[src/rtl/pet_needs_fsm.sv]
// Needs-and-mood controller for the virtual pet: three saturating need levels
// decaying on a prescaled game tick, player actions, and a registered mood code.
module pet_needs_fsm #(
  parameter int LEVEL_W     = 3,
  parameter int INIT_LEVEL  = 5,
  parameter int TICK_DIV    = 5,
  parameter int E_DECAY     = 4,
  parameter int F_DECAY     = 4,
  parameter int P_DECAY     = 4,
  parameter int DEATH_TICKS = 20,
  parameter int SLEEP_GAIN  = 2,
  parameter int FEED_STEP   = 2,
  parameter int PLAY_TICKS  = 8,
  parameter int LOW_TH      = 1
) (
  input  logic               clk,
  input  logic               rst,
  input  logic               btn_sleep,
  input  logic               btn_awake,
  input  logic               btn_feed,
  input  logic               btn_play,
  input  logic               giro,
  input  logic               btn_test,
  input  logic [1:0]         test_sel,
  input  logic [LEVEL_W-1:0] test_value,
  output logic [LEVEL_W-1:0] energy,
  output logic [LEVEL_W-1:0] food,
  output logic [LEVEL_W-1:0] fun,
  output logic [3:0]         state,
  output logic               sign_IDLE,
  output logic               sign_SLEEP,
  output logic               sign_NEUTRAL,
  output logic               sign_TIRED,
  output logic               sign_DEATH,
  output logic               sign_HUNGRY,
  output logic               sign_SAD,
  output logic               sign_PLAYING,
  output logic               sign_BORED
);
  // state   | meaning
  // IDLE    | after reset, until the first game tick
  // SLEEP   | asleep, energy recovering
  // NEUTRAL | no need is low
  // TIRED   | energy low
  // DEATH   | exhausted and starved, absorbing until reset
  // HUNGRY  | food low
  // SAD     | two or more needs low
  // PLAYING | play session running
  // BORED   | fun low
  localparam logic [3:0] S_IDLE    = 4'd0;
  localparam logic [3:0] S_SLEEP   = 4'd1;
  localparam logic [3:0] S_NEUTRAL = 4'd2;
  localparam logic [3:0] S_TIRED   = 4'd3;
  localparam logic [3:0] S_DEATH   = 4'd4;
  localparam logic [3:0] S_HUNGRY  = 4'd5;
  localparam logic [3:0] S_SAD     = 4'd6;
  localparam logic [3:0] S_PLAYING = 4'd7;
  localparam logic [3:0] S_BORED   = 4'd8;

  localparam int CW = 16;
  localparam int SW = LEVEL_W + 2;
  localparam logic [CW-1:0]      C1     = CW'(1);
  localparam logic [LEVEL_W-1:0] MAX_L  = '1;
  localparam logic [SW-1:0]      MAX_S  = {2'b00, MAX_L};
  localparam logic [SW-1:0]      ONE_S  = SW'(1);
  localparam logic [SW-1:0]      FEED_S = SW'(FEED_STEP);
  localparam logic [LEVEL_W-1:0] LOW_L  = LEVEL_W'(LOW_TH);
  localparam logic [LEVEL_W-1:0] INIT_L = LEVEL_W'(INIT_LEVEL);

  logic sleep_q, awake_q, feed_q, play_q, giro_q, test_q;
  logic r_sleep, r_awake, r_feed, r_play, r_giro, r_test;
  logic tick, live, ld, ld_e, ld_f, ld_p;
  logic e_dec, e_inc, f_dec, p_dec;
  logic [SW-1:0] e_add, feed_add, giro_add;
  logic [CW-1:0] pre_cnt, e_cnt, s_cnt, f_cnt, p_cnt, d_cnt, play_cnt;
  logic asleep, playing, dead, started;
  logic e_low, f_low, p_low;
  logic [1:0] low_cnt;
  logic [3:0] mood;
  logic [8:0] signs;

  // Decrement (floored at 0) then add, saturating at MAX: covers decay+feed in one cycle.
  function automatic logic [LEVEL_W-1:0] sat_step(input logic [LEVEL_W-1:0] lvl,
                                                  input logic dec,
                                                  input logic [SW-1:0] add);
    logic [SW-1:0] sum;
    sum = {2'b00, lvl};
    if (dec && lvl != '0) sum = sum - ONE_S;
    sum = sum + add;
    if (sum > MAX_S) sum = MAX_S;
    return sum[LEVEL_W-1:0];
  endfunction

  assign r_sleep = btn_sleep & ~sleep_q;
  assign r_awake = btn_awake & ~awake_q;
  assign r_feed  = btn_feed  & ~feed_q;
  assign r_play  = btn_play  & ~play_q;
  assign r_giro  = giro      & ~giro_q;
  assign r_test  = btn_test  & ~test_q;

  assign tick = (pre_cnt == CW'(TICK_DIV - 1));
  assign live = ~dead;
  assign ld   = r_test & live;
  assign ld_e = ld & ((test_sel == 2'd0) | (test_sel == 2'd3));
  assign ld_f = ld & ((test_sel == 2'd1) | (test_sel == 2'd3));
  assign ld_p = ld & ((test_sel == 2'd2) | (test_sel == 2'd3));

  assign e_dec = tick & ~asleep & (e_cnt == CW'(E_DECAY - 1));
  assign e_inc = tick &  asleep & (s_cnt == CW'(SLEEP_GAIN - 1));
  assign f_dec = tick & (f_cnt == CW'(F_DECAY - 1));
  assign p_dec = tick & (p_cnt == CW'(P_DECAY - 1));

  assign e_add    = e_inc ? ONE_S : '0;
  assign feed_add = r_feed ? FEED_S : '0;
  assign giro_add = (r_giro & playing) ? ONE_S : '0;

  always_ff @(posedge clk or negedge rst) begin
    if (!rst) begin
      {sleep_q, awake_q, feed_q, play_q, giro_q, test_q} <= '0;
      pre_cnt <= '0;
    end else begin
      {sleep_q, awake_q, feed_q, play_q, giro_q, test_q} <=
        {btn_sleep, btn_awake, btn_feed, btn_play, giro, btn_test};
      pre_cnt <= tick ? '0 : pre_cnt + C1;
    end
  end

  // Energy decay counter holds its phase while asleep; the gain counter runs instead.
  always_ff @(posedge clk or negedge rst) begin
    if (!rst) begin
      energy <= INIT_L;
      e_cnt  <= '0;
      s_cnt  <= '0;
    end else if (ld_e) begin
      energy <= test_value;
      e_cnt  <= '0;
      s_cnt  <= '0;
    end else if (live) begin
      energy <= sat_step(energy, e_dec, e_add);
      if (asleep) begin
        if (tick) s_cnt <= e_inc ? '0 : s_cnt + C1;
      end else begin
        s_cnt <= '0;
        if (tick) e_cnt <= e_dec ? '0 : e_cnt + C1;
      end
    end
  end

  always_ff @(posedge clk or negedge rst) begin
    if (!rst) begin
      food  <= INIT_L;
      f_cnt <= '0;
    end else if (ld_f) begin
      food  <= test_value;
      f_cnt <= '0;
    end else if (live) begin
      food <= sat_step(food, f_dec, feed_add);
      if (tick) f_cnt <= f_dec ? '0 : f_cnt + C1;
    end
  end

  always_ff @(posedge clk or negedge rst) begin
    if (!rst) begin
      fun   <= INIT_L;
      p_cnt <= '0;
    end else if (ld_p) begin
      fun   <= test_value;
      p_cnt <= '0;
    end else if (live) begin
      fun <= sat_step(fun, p_dec, giro_add);
      if (tick) p_cnt <= p_dec ? '0 : p_cnt + C1;
    end
  end

  always_ff @(posedge clk or negedge rst) begin
    if (!rst) begin
      d_cnt <= '0;
      dead  <= 1'b0;
    end else if (live) begin
      if (energy == '0 && food == '0) begin
        if (tick) begin
          if (d_cnt == CW'(DEATH_TICKS - 1)) dead <= 1'b1;
          d_cnt <= d_cnt + C1;
        end
      end else begin
        d_cnt <= '0;
      end
    end
  end

  // Awake beats sleep on coincident edges; a full battery ends sleep by itself.
  always_ff @(posedge clk or negedge rst) begin
    if (!rst) begin
      asleep   <= 1'b0;
      playing  <= 1'b0;
      play_cnt <= '0;
    end else if (live) begin
      if (r_awake)                      asleep <= 1'b0;
      else if (r_sleep && !playing)     asleep <= 1'b1;
      else if (asleep && energy == MAX_L) asleep <= 1'b0;

      if (playing) begin
        if (r_play || energy == '0 || (tick && play_cnt == CW'(PLAY_TICKS - 1)))
          playing <= 1'b0;
        else if (tick)
          play_cnt <= play_cnt + C1;
      end else if (r_play && !asleep && energy != '0) begin
        playing  <= 1'b1;
        play_cnt <= '0;
      end
    end
  end

  assign e_low   = (energy <= LOW_L);
  assign f_low   = (food   <= LOW_L);
  assign p_low   = (fun    <= LOW_L);
  assign low_cnt = {1'b0, e_low} + {1'b0, f_low} + {1'b0, p_low};

  always_comb begin
    mood = S_NEUTRAL;
    if (dead)                 mood = S_DEATH;
    else if (asleep)          mood = S_SLEEP;
    else if (playing)         mood = S_PLAYING;
    else if (low_cnt >= 2'd2) mood = S_SAD;
    else if (f_low)           mood = S_HUNGRY;
    else if (e_low)           mood = S_TIRED;
    else if (p_low)           mood = S_BORED;
  end

  always_ff @(posedge clk or negedge rst) begin
    if (!rst) begin
      state   <= S_IDLE;
      signs   <= 9'd1;
      started <= 1'b0;
    end else begin
      if (tick) started <= 1'b1;
      if (tick || started) begin
        state <= mood;
        signs <= 9'd1 << mood;
      end
    end
  end

  assign sign_IDLE    = signs[0];
  assign sign_SLEEP   = signs[1];
  assign sign_NEUTRAL = signs[2];
  assign sign_TIRED   = signs[3];
  assign sign_DEATH   = signs[4];
  assign sign_HUNGRY  = signs[5];
  assign sign_SAD     = signs[6];
  assign sign_PLAYING = signs[7];
  assign sign_BORED   = signs[8];

endmodule

[config.mk]
export PLATFORM = ihp-sg13g2
export DESIGN_NAME = pet_needs_fsm
export DESIGN_NICKNAME = d
export VERILOG_FILES = /design/src/rtl/pet_needs_fsm.sv
export SDC_FILE = /design/constraint.sdc
export NUM_CORES = 1
export LEC_CHECK = 0
export CAP_MARGIN = 20
export CORE_AREA = 22 22 177 180
export DETAILED_ROUTE_END_ITERATION = 8
export DIE_AREA = 0 0 199 202
export DONT_BUFFER_PORTS = 1
export MAX_ROUTING_LAYER = Metal4
export PLACE_DENSITY = 0.88
export SYNTH_ARGS = -nofsm -noshare
export SYNTH_HDL_FRONTEND = slang
export SYNTH_SLANG_ARGS = --single-unit
export TNS_END_PERCENT = 30
[constraint.sdc]
create_clock -name clk -period 1.6 [get_ports clk]
set_input_delay 0.24 -clock clk [delete_from_list [all_inputs] [get_ports clk]]
set_output_delay 0.24 -clock clk [all_outputs]
set_load 0.1 [all_outputs]
==> impl_metrics.toml, run 1 <==
[timing]
fmax_ghz = 0.617
worstMarginPinSlew_ns = 0.484
slew_headroom_pct = 80.7
slew_violations = 0
drv_fanout = 1
finClkSkew_ns = 0.0136
period_share_pct = 101
setup_viol = 1
rsz0062_at_grt = "yes"
fin_crit_ns = 1.62
finalHoldViolCount = 0
finalWorstSetupSlack_ns = -0.0198
whs_ns = 0.0141

[route]
num_vias = 6891
drc = 0
drtAntennaViolNets = 0
top_layer_used = "Metal4"
totalWireLength_um = 28300
wl_metal2_um = 14600
drt-vias-per-instance = 7.26
drtIter0Drc = 655
route.metal3.wl_um = 11200
routed-wl-metal4_um = 2510
drt-pass1-iter-count = 5
wl_per_cell_um = 29.9

[worst_setup_path]
r2r_start = "pre_cnt[10]"
r2r_slack_ns = -0.02
cp-start-kind = "flop"
cp_max_fo = 8
r2r-end = "s_cnt[5]"
crit_required_ns = 1.83
path_class = "flop to flop"
crit_arrival_ns = 1.85
end_kind = "flop"
r2r_cells = 8

[global_routing]
overflow = 0
grt_antenna_before_repair = 0
track_usage_pct = 12.4
grt_first_pass_wirelength_um = 42900
grt_max_degree = 144
grt_pass1_vias = 6415

[die]
ioPinCount = 35
tap_cells = 0
start_util_pct = 59.4
die_area_um2 = 40200
die_h_um = 202
core_um2 = 24000
rows = 41
die-width_um = 199

[place]
io_buffers = 0
gp_congestion = 0.594
dp.cells = 873
dp_slack_ns = 0.0369
hpwlAfterDp_um = 17500

[clock_network]
numClockSinks = 143
clkSlewWorstSetupHoldPaths_ns = 0.03
clock-root-buffer = "buf_8"
cts_buffers = 49
clock_latency_ns = 0.37
tritoncts = "built"
clock_path_buffers = 3
h-tree-depth = 5

[run]
maxCapViolCount = 0

[synthesis]
syn-instance-count = 866
syn_area_per_cell_um2 = 16.4
synth.largest_area_cell = "dfrbpq_1"
ys_ff_latch = 143
synth_area_leaders = "dfrbpq_1, xor2_1, nor2_1"
yosys_warnings = 1
syn_area_um2 = 14200
ys.flop_type = "dfrbpq_1"
synth_top_area_share_pct = 49.3
synthDistinctLibCells = 35
yosysSeqAreaShare_pct = 49.3
synth_nets = 879

[power_and_ir_drop]
p_leak_nw = 627
power_mw = 10.6
peakVddDrop_mv = 16.6
power_per_cell_area_nw_per_um2 = 665

[min_path]
min_path_type = "input pin to async pin"

[layout]
fillers = 1017
drive_above_1_share_pct = 8.43
nets = 949
layout.cells.non_filler = 949
syn_to_final_growth_pct = 12.3
diodes = 0
regArea_um2 = 7010
multi_input_area_um2 = 6520

[run_status]
failed_checks = "max-fanout violations, negative setup slack"
status = "complete, but fails checks"
## stage by stage
| stage | setup TNS, ns | util [%] | instance area, um2 |
|---|---|---|---|
| 2_1_floorplan | 0 | - | 14200 |
| 3_3_place_gp | 0 | 59.2 | 14200 |
| 3_5_place_dp | 0 | 59.2 | 14200 |
| 4_1_cts | 0 | 66.2 | 15900 |
| 5_1_grt | -0.797 | 66.7 | 16000 |
| 6_report | -0.0198 | 66.7 | 16000 |
## state kept, by name, summed over array words and instances (netlist names), 3 cells and up
register	count
d_cnt	16
e_cnt	16
f_cnt	16
p_cnt	16
play_cnt	16
pre_cnt	16
s_cnt	16
signs	8
state	4
energy	3
food	3
fun	3
## cell type report
type / instances / area share, %
Multi-Input combinational cell: 633 / 40.9
Clock inverter: 15 / 0.511
Sequential cell: 143 / 43.9
Inverter: 24 / 0.829
Timing Repair Buffer: 85 / 4.51
Clock buffer: 49 / 9.42
## per-layer routing
layer / GRT usage [%] / vias up
Metal5: - / -
Metal3: 12.4 / 408
Metal1: - / 3267
Metal4: 0.695 / 0
Metal2: 23.9 / 3216
## worst max-delay path: stages, from the launching register on
cell and delay (ns):
dfrbpq_1 0.21, nor4_2 0.22, nand3_1 0.15, buf_1 0.13
nor2_1 0.18, buf_4 0.19, nand4_1 0.17, xor2_1 0.15
nor2_1 0.10
## kinds of logic (layout without fill, tap and decap cells)
family                    Yosys count  in the layout  share of synthesized area (%)
DFF                               143            143                           49.3
muxes                               8              8                           1.02
buffers and inverters              90            173                           5.15
AOI/OAI and AO/OA                 113            113                           7.74
and+or+nand+nor                   431            431                           28.6
xor gates and xnor gates           81             81                           8.27
## cells in the mapped netlist (all sizes together), types with 14 or more instances
master    n
inv      24
nor4     37
buf      66
and2     34
nor2    103
nand2    74
xor2     54
a21oi    30
nand2b   14
dfrbpq  143
nor2b    15
nor3     21
xnor2    27
nand4    34
o21ai    61
nand3    46
## worst max-delay path by stage
| stage | start | endpoint | slack, ns | cells after the start |
|---|---|---|---|---|
| 2_1_floorplan | energy[1] | play_cnt[11] | 0.05 | 10 |
| 3_3_place_gp | pre_cnt[4] | fun[1] | 0.10 | 7 |
| 3_5_place_dp | pre_cnt[3] | s_cnt[10] | 0.04 | 8 |
| 4_1_cts | pre_cnt[3] | f_cnt[10] | 0.007 | 7 |
| 5_1_grt | asleep | energy[1] | -0.09 | 7 |
| 6_report | pre_cnt[10] | s_cnt[5] | -0.02 | 8 |
## report_power, final
group	switching, mW	internal, mW
logic	0.563	0.282
clock network	1.32	2.99
registers	0.364	5.10
total	2.25	8.37
## timing repair
action | in CTS | in global routing
pin swaps | 1 | 6
endpoints found under the hold margin | 6 | 2
setup buffers | 0 | 4
endpoints found under the setup margin | 1 | 34
hold buffers | 6 | 2
resized for setup | 0 | 6
## layout by cell type, fill, tap and decap left out, types with 10 or more instances in the layout
cell      instances
a21oi_1          29
a22oi_1          10
and2_1           34
and4_1           11
buf_1            69
buf_16           16
buf_8            33
dfrbpq_1        142
inv_1            38
nand2_1          73
nand2b_1         14
nand3_1          46
nand4_1          34
nor2_1          101
nor2b_1          15
nor3_1           18
nor4_1           24
nor4_2           13
o21ai_1          61
or3_1            13
xnor2_1          27
xor2_1           54
Power figures use the tool's default switching activity.
==> run 2: changes to the inputs <==
- CORE_AREA: 22 22 177 180 -> 22 22 174 177
- DIE_AREA: 0 0 199 202 -> 0 0 196 199
- GPL_ROUTABILITY_DRIVEN: default -> 0
- PLACE_DENSITY: 0.88 -> 0.81
==> run 2 against run 1 <==
- the run ends with negative hold slack, max-fanout violations unresolved
- clock power is essentially flat
- design area increased by 0.67%
- largest power group unchanged
- hold slack worse by 0.020 ns
- final cell count is 0.84% higher
- combinational power shrank 0.9%
- count of clock-buffer cells in the layout is the same
- sequential share of layout area down 0.28 points
- maximum frequency rose by 1.9%
- via count is 2.0% lower
- power decreased by 0.30%
- highest routed layer unchanged
- core utilization is 3.4 points higher
==> impl_metrics.toml, run 2 (same netlist as run 1, synthesis figures left out) <==
[run_status]
status = "complete, but fails checks"
failed_checks = "negative hold slack, max-fanout violations"

[layout]
regArea_um2 = 7010
stdcell_area_um2 = 16100
mostFrequentLayoutCell = "dfrbpq_1"
final_util_pct = 70.1
syn_to_final_growth_pct = 13.1
nets = 957
multi_input_area_um2 = 6540
final_cell_mix = "dfrbpq_1, nor2_1, nand2_1, buf_1, o21ai_1"
diodes = 0
drive_above_1_share_pct = 9.51
fillers = 951

[worst_setup_path]
cp-start-kind = "flop"
cp_max_fo = 6
cpPeakStageDelay_ns = 0.28
worst_path_max_delay_cell = "nor4_2"
crit_required_ns = 1.84
crit_arrival_ns = 1.83
end_kind = "flop"
path_class = "flop to flop"
path_cells = "buf_1, nor4_2, nand3_1, buf_1, nor4_2, nand3_1, xor2_1, nor2_1"

[die]
ioPinCount = 35
die_area_um2 = 39000
start_util_pct = 62.0
die_h_um = 199
rows = 40
core_um2 = 22900
tap_cells = 0
die-width_um = 196

[global_routing]
metal3_usage_pct = 12.9
grt_first_pass_wirelength_um = 42100
track_usage_pct = 12.5
top_usage_layer = "Metal2"
overflow = 0
grt_max_degree = 144
use_metal4_pct = 0.647
grt_util_metal2_pct = 24.0
grt_antenna_before_repair = 0
grt_pass1_vias = 6554

[clock_network]
clock_latency_ns = 0.38
clkSlewWorstSetupHoldPaths_ns = 0.02
numClockSinks = 143
tritoncts = "built"
clock-root-buffer = "buf_8"
h-tree-depth = 5
clock_path_buffers = 3
cts_buffers = 49

[power_and_ir_drop]
p_leak_nw = 554
peakVddDrop_mv = 11.7
power_per_cell_area_nw_per_um2 = 659

[route]
drtIter0Drc = 504
drt-vias-per-instance = 7.05
drc = 0
drt-pass1-iter-count = 4
drtAntennaViolNets = 0
num_vias = 6750
totalWireLength_um = 26400
wl_per_cell_um = 27.6

[timing]
rsz0062_at_grt = "yes"
slew_violations = 0
worstMarginPinSlew_ns = 0.499
fmax_ghz = 0.629
whs_ns = -0.00577
finClkSkew_ns = 0.0287
period_share_pct = 99.4
setup_viol = 0
fin_crit_ns = 1.59
finalHoldViolCount = 2
slew_headroom_pct = 80.1
drv_fanout = 1

[place]
hpwlAfterDp_um = 18200
place_area_um2 = 14200
io_buffers = 0

[run]
maxCapViolCount = 0

[min_path]
min_path_type = "input pin to async pin"
[run 2: worst paths after layout]
check	depth (start not counted)	from	endpoint	slack, ns
min in group clk	2	test_value[1]	fun[1]	0.02
hold / removal	0	rst	play_cnt[15]	-0.006
setup reg to reg	8	pre_cnt[4]	e_cnt[8]	0.01
max in group asynchronous	1	rst	play_cnt[3]	1.09
setup / recovery	8	pre_cnt[4]	e_cnt[8]	0.01
hold reg to reg	1	pre_cnt[15]	pre_cnt[15]	0.29
[run 2: worst max-delay path, delay by kind of cell (launching register included)]
kind / cells / cell delay [ns]
buffers and inverters: 2 / 0.31
AND/OR/NAND/NOR: 5 / 0.86
flip-flops: 1 / 0.17
XOR/XNOR: 1 / 0.13
[run 2: per-stage QoR]
stage               worst slack [ns]  hold WS (ns)  cells  setup TNS (ns)  power [mW]
floorplan                     0.0537         0.270    866               0        6.11
global placement              0.0930         0.273    870               0        6.25
detailed placement           0.00776         0.273    870               0        6.29
CTS                          0.00585       0.00265    940               0        10.6
global route                 -0.0647        0.0101    957          -0.279        10.9
finish                        0.0104      -0.00577    957               0        10.6
[run 2: metal layers]
layer   vias up  wire [um]
Metal1     3265          -
Metal2     3181      13900
Metal3      304      10900
Metal4        0       1580
Metal5        -          0
[run 2: layout make-up]
type | count | share of cell area (%)
inverters | 24 | 0.824
flip-flops and latches | 143 | 43.6
multi-input cells | 633 | 40.7
clock buffers | 49 | 9.36
clock inverters | 15 | 0.508
repair buffers | 93 | 5.02
[run 2: where the power goes]
part / total, mW / switching (mW) / internal (mW)
clock network: 4.30 / 1.31 / 2.99
registers: 5.46 / 0.358 / 5.10
logic: 0.836 / 0.544 / 0.292
[run 2: repair_timing]
item | CTS | global route
setup endpoints to repair | 0 | 70
hold buffers | 6 | 4
setup buffers | 0 | 13
hold endpoints to repair | 6 | 7
gates resized for setup | 0 | 16
==> run 3: changes to the inputs <==
--- a/config.mk
+++ b/config.mk
@@ -7,11 +7,11 @@
 export LEC_CHECK = 0
 export CAP_MARGIN = 20
-export CORE_AREA = 22 22 174 177
+export CORE_AREA = 22 22 184 187
 export DETAILED_ROUTE_END_ITERATION = 8
-export DIE_AREA = 0 0 196 199
+export DIE_AREA = 0 0 206 209
 export DONT_BUFFER_PORTS = 1
 export GPL_ROUTABILITY_DRIVEN = 0
 export MAX_ROUTING_LAYER = Metal4
-export PLACE_DENSITY = 0.81
+export PLACE_DENSITY = 0.73
 export SYNTH_ARGS = -nofsm -noshare
 export SYNTH_HDL_FRONTEND = slang
==> constraint.sdc (replaced) <==
create_clock -name clk -period 1.82 [get_ports clk]
set_input_delay 0.273 -clock clk [delete_from_list [all_inputs] [get_ports clk]]
set_output_delay 0.273 -clock clk [all_outputs]
set_load 0.05 [all_outputs]
==> run 3 against run 2 <==
- the run ends with max-fanout violations unresolved
- power decreased by 14%
- global-route usage down 1.6 points
- sequential power down 14%
- count of clock-buffer cells in the layout is the same
- critical path type unchanged
- largest cell class unchanged
- largest power group unchanged
- highest routed layer unchanged
==> impl_metrics.toml, run 3 (same netlist as run 1, synthesis figures left out) <==
[layout]
mostFrequentLayoutCell = "dfrbpq_1"
drive_above_1_share_pct = 7.56
final_cell_mix = "dfrbpq_1, nor2_1, nand2_1, o21ai_1, xor2_1"
stdcell_area_um2 = 15800
final_util_pct = 59.9
fillers = 1312
diodes = 0
nets = 926
syn_to_final_growth_pct = 10.8

[global_routing]
track_usage_pct = 10.9
grt_pass1_vias = 6372
grt_max_degree = 144
grt_first_pass_wirelength_um = 41200
overflow = 0
grt_antenna_before_repair = 0

[route]
totalWireLength_um = 25400
drtIter0Drc = 424
wl_per_cell_um = 27.4
num_vias = 6409
drc = 0
drtAntennaViolNets = 0
drt-pass1-iter-count = 5
routed-wl-metal4_um = 960
route.metal3.wl_um = 10800
drt-vias-per-instance = 6.92
wl_metal2_um = 13600

[die]
die_area_um2 = 43100
core_um2 = 26300
start_util_pct = 54.1
die-width_um = 206
rows = 43
die_h_um = 209
tap_cells = 0
ioPinCount = 35

[worst_setup_path]
r2r_slack_ns = 0.13
cpPeakStageDelay_ns = 0.39
cp_max_fo = 8
path_cells = "nor4_2, nand3_1, nor2_2, and2_1, o21ai_1, a221oi_1"
path_class = "flop to flop"
cp-start-kind = "flop"
end_kind = "flop"
r2r_start = "pre_cnt[4]"
r2r-end = "energy[1]"
crit_arrival_ns = 1.91
worst_path_max_delay_cell = "nand3_1"
r2r_cells = 6
crit_required_ns = 2.04

[place]
io_buffers = 0
dp_slack_ns = 0.100
hpwlAfterDp_um = 17900
place_area_um2 = 14000

[timing]
finClkSkew_ns = 0.0200
setup_viol = 0
slew_violations = 0
worstMarginPinSlew_ns = 0.497
period_share_pct = 92.8
fmax_ghz = 0.592
fin_crit_ns = 1.69
finalHoldViolCount = 0
finalWorstSetupSlack_ns = 0.131
whs_ns = 0.0275
drv_fanout = 1
slew_headroom_pct = 80.2
rsz0062_at_grt = "yes"

[run_status]
failed_checks = "max-fanout violations"
status = "complete, but fails checks"

[clock_network]
h-tree-depth = 5
clock_path_buffers = 3
numClockSinks = 143
clock-root-buffer = "buf_8"
cts_buffers = 49
tritoncts = "built"
clock_latency_ns = 0.38
clkSlewWorstSetupHoldPaths_ns = 0.03

[min_path]
min_path_type = "input pin to async pin"

[power_and_ir_drop]
power_mw = 9.10
p_leak_nw = 766
peakVddDrop_mv = 15.6
power_per_cell_area_nw_per_um2 = 578

[run]
maxCapViolCount = 0
## run 3: layer usage
layer	up-vias	GRT usage, %	share of wire [%]
Metal1	3203	-	-
Metal2	3035	20.7	54
Metal3	171	11.6	43
Metal4	0	0.435	3.8
Metal5	-	-	0
## run 3: critical path, delay by kind of cell (launching register included)
kind | cells | cell delay, ns
and+or+nand+nor | 4 | 1.09
DFF | 1 | 0.23
AOI/OAI and AO/OA | 2 | 0.22
## run 3: area by class of cell
| class | instances | area (um2) | area share (%) |
|---|---|---|---|
| multi-input combinational | 633 | 6490 | 41.2 |
| inverter | 24 | 131 | 0.829 |
| clock inverter | 15 | 81.6 | 0.518 |
| timing repair buffer | 62 | 541 | 3.43 |
| clock buffer | 49 | 1500 | 9.55 |
| sequential | 143 | 7010 | 44.5 |
## run 3: power breakdown
group / switching (mW) / total [mW] / internal [mW]
Clock: 1.16 / 3.79 / 2.63
Combinational: 0.374 / 0.609 / 0.235
Sequential: 0.221 / 4.71 / 4.48
Total: 1.76 / 9.10 / 7.35
## run 3: timing repair
action                                 CTS  global route
setup buffers                            0             6
gates resized for setup                  0             1
setup endpoints to repair                0            15
hold buffers                             6             1
endpoints found under the hold margin    6             1
## run 3: through the flow
step | TNS [ns] | instances
2_1_floorplan | 0 | 866
3_3_place_gp | 0 | 849
3_5_place_dp | 0 | 849
4_1_cts | 0 | 919
5_1_grt | -0.180 | 926
6_report | 0 | 926
## run 3: worst max path at each step
| stage | slack, ns | cells past startpoint | from | endpoint |
|---|---|---|---|---|
| after floorplan | 0.22 | 10 | energy[1] | play_cnt[11] |
| after global placement | 0.15 | 8 | pre_cnt[10] | energy[0] |
| after detailed placement | 0.10 | 6 | pre_cnt[11] | p_cnt[15] |
| after CTS | 0.12 | 7 | pre_cnt[11] | food[2] |
| after global routing | -0.04 | 7 | pre_cnt[11] | play_cnt[7] |
| final | 0.13 | 6 | pre_cnt[4] | energy[1] |
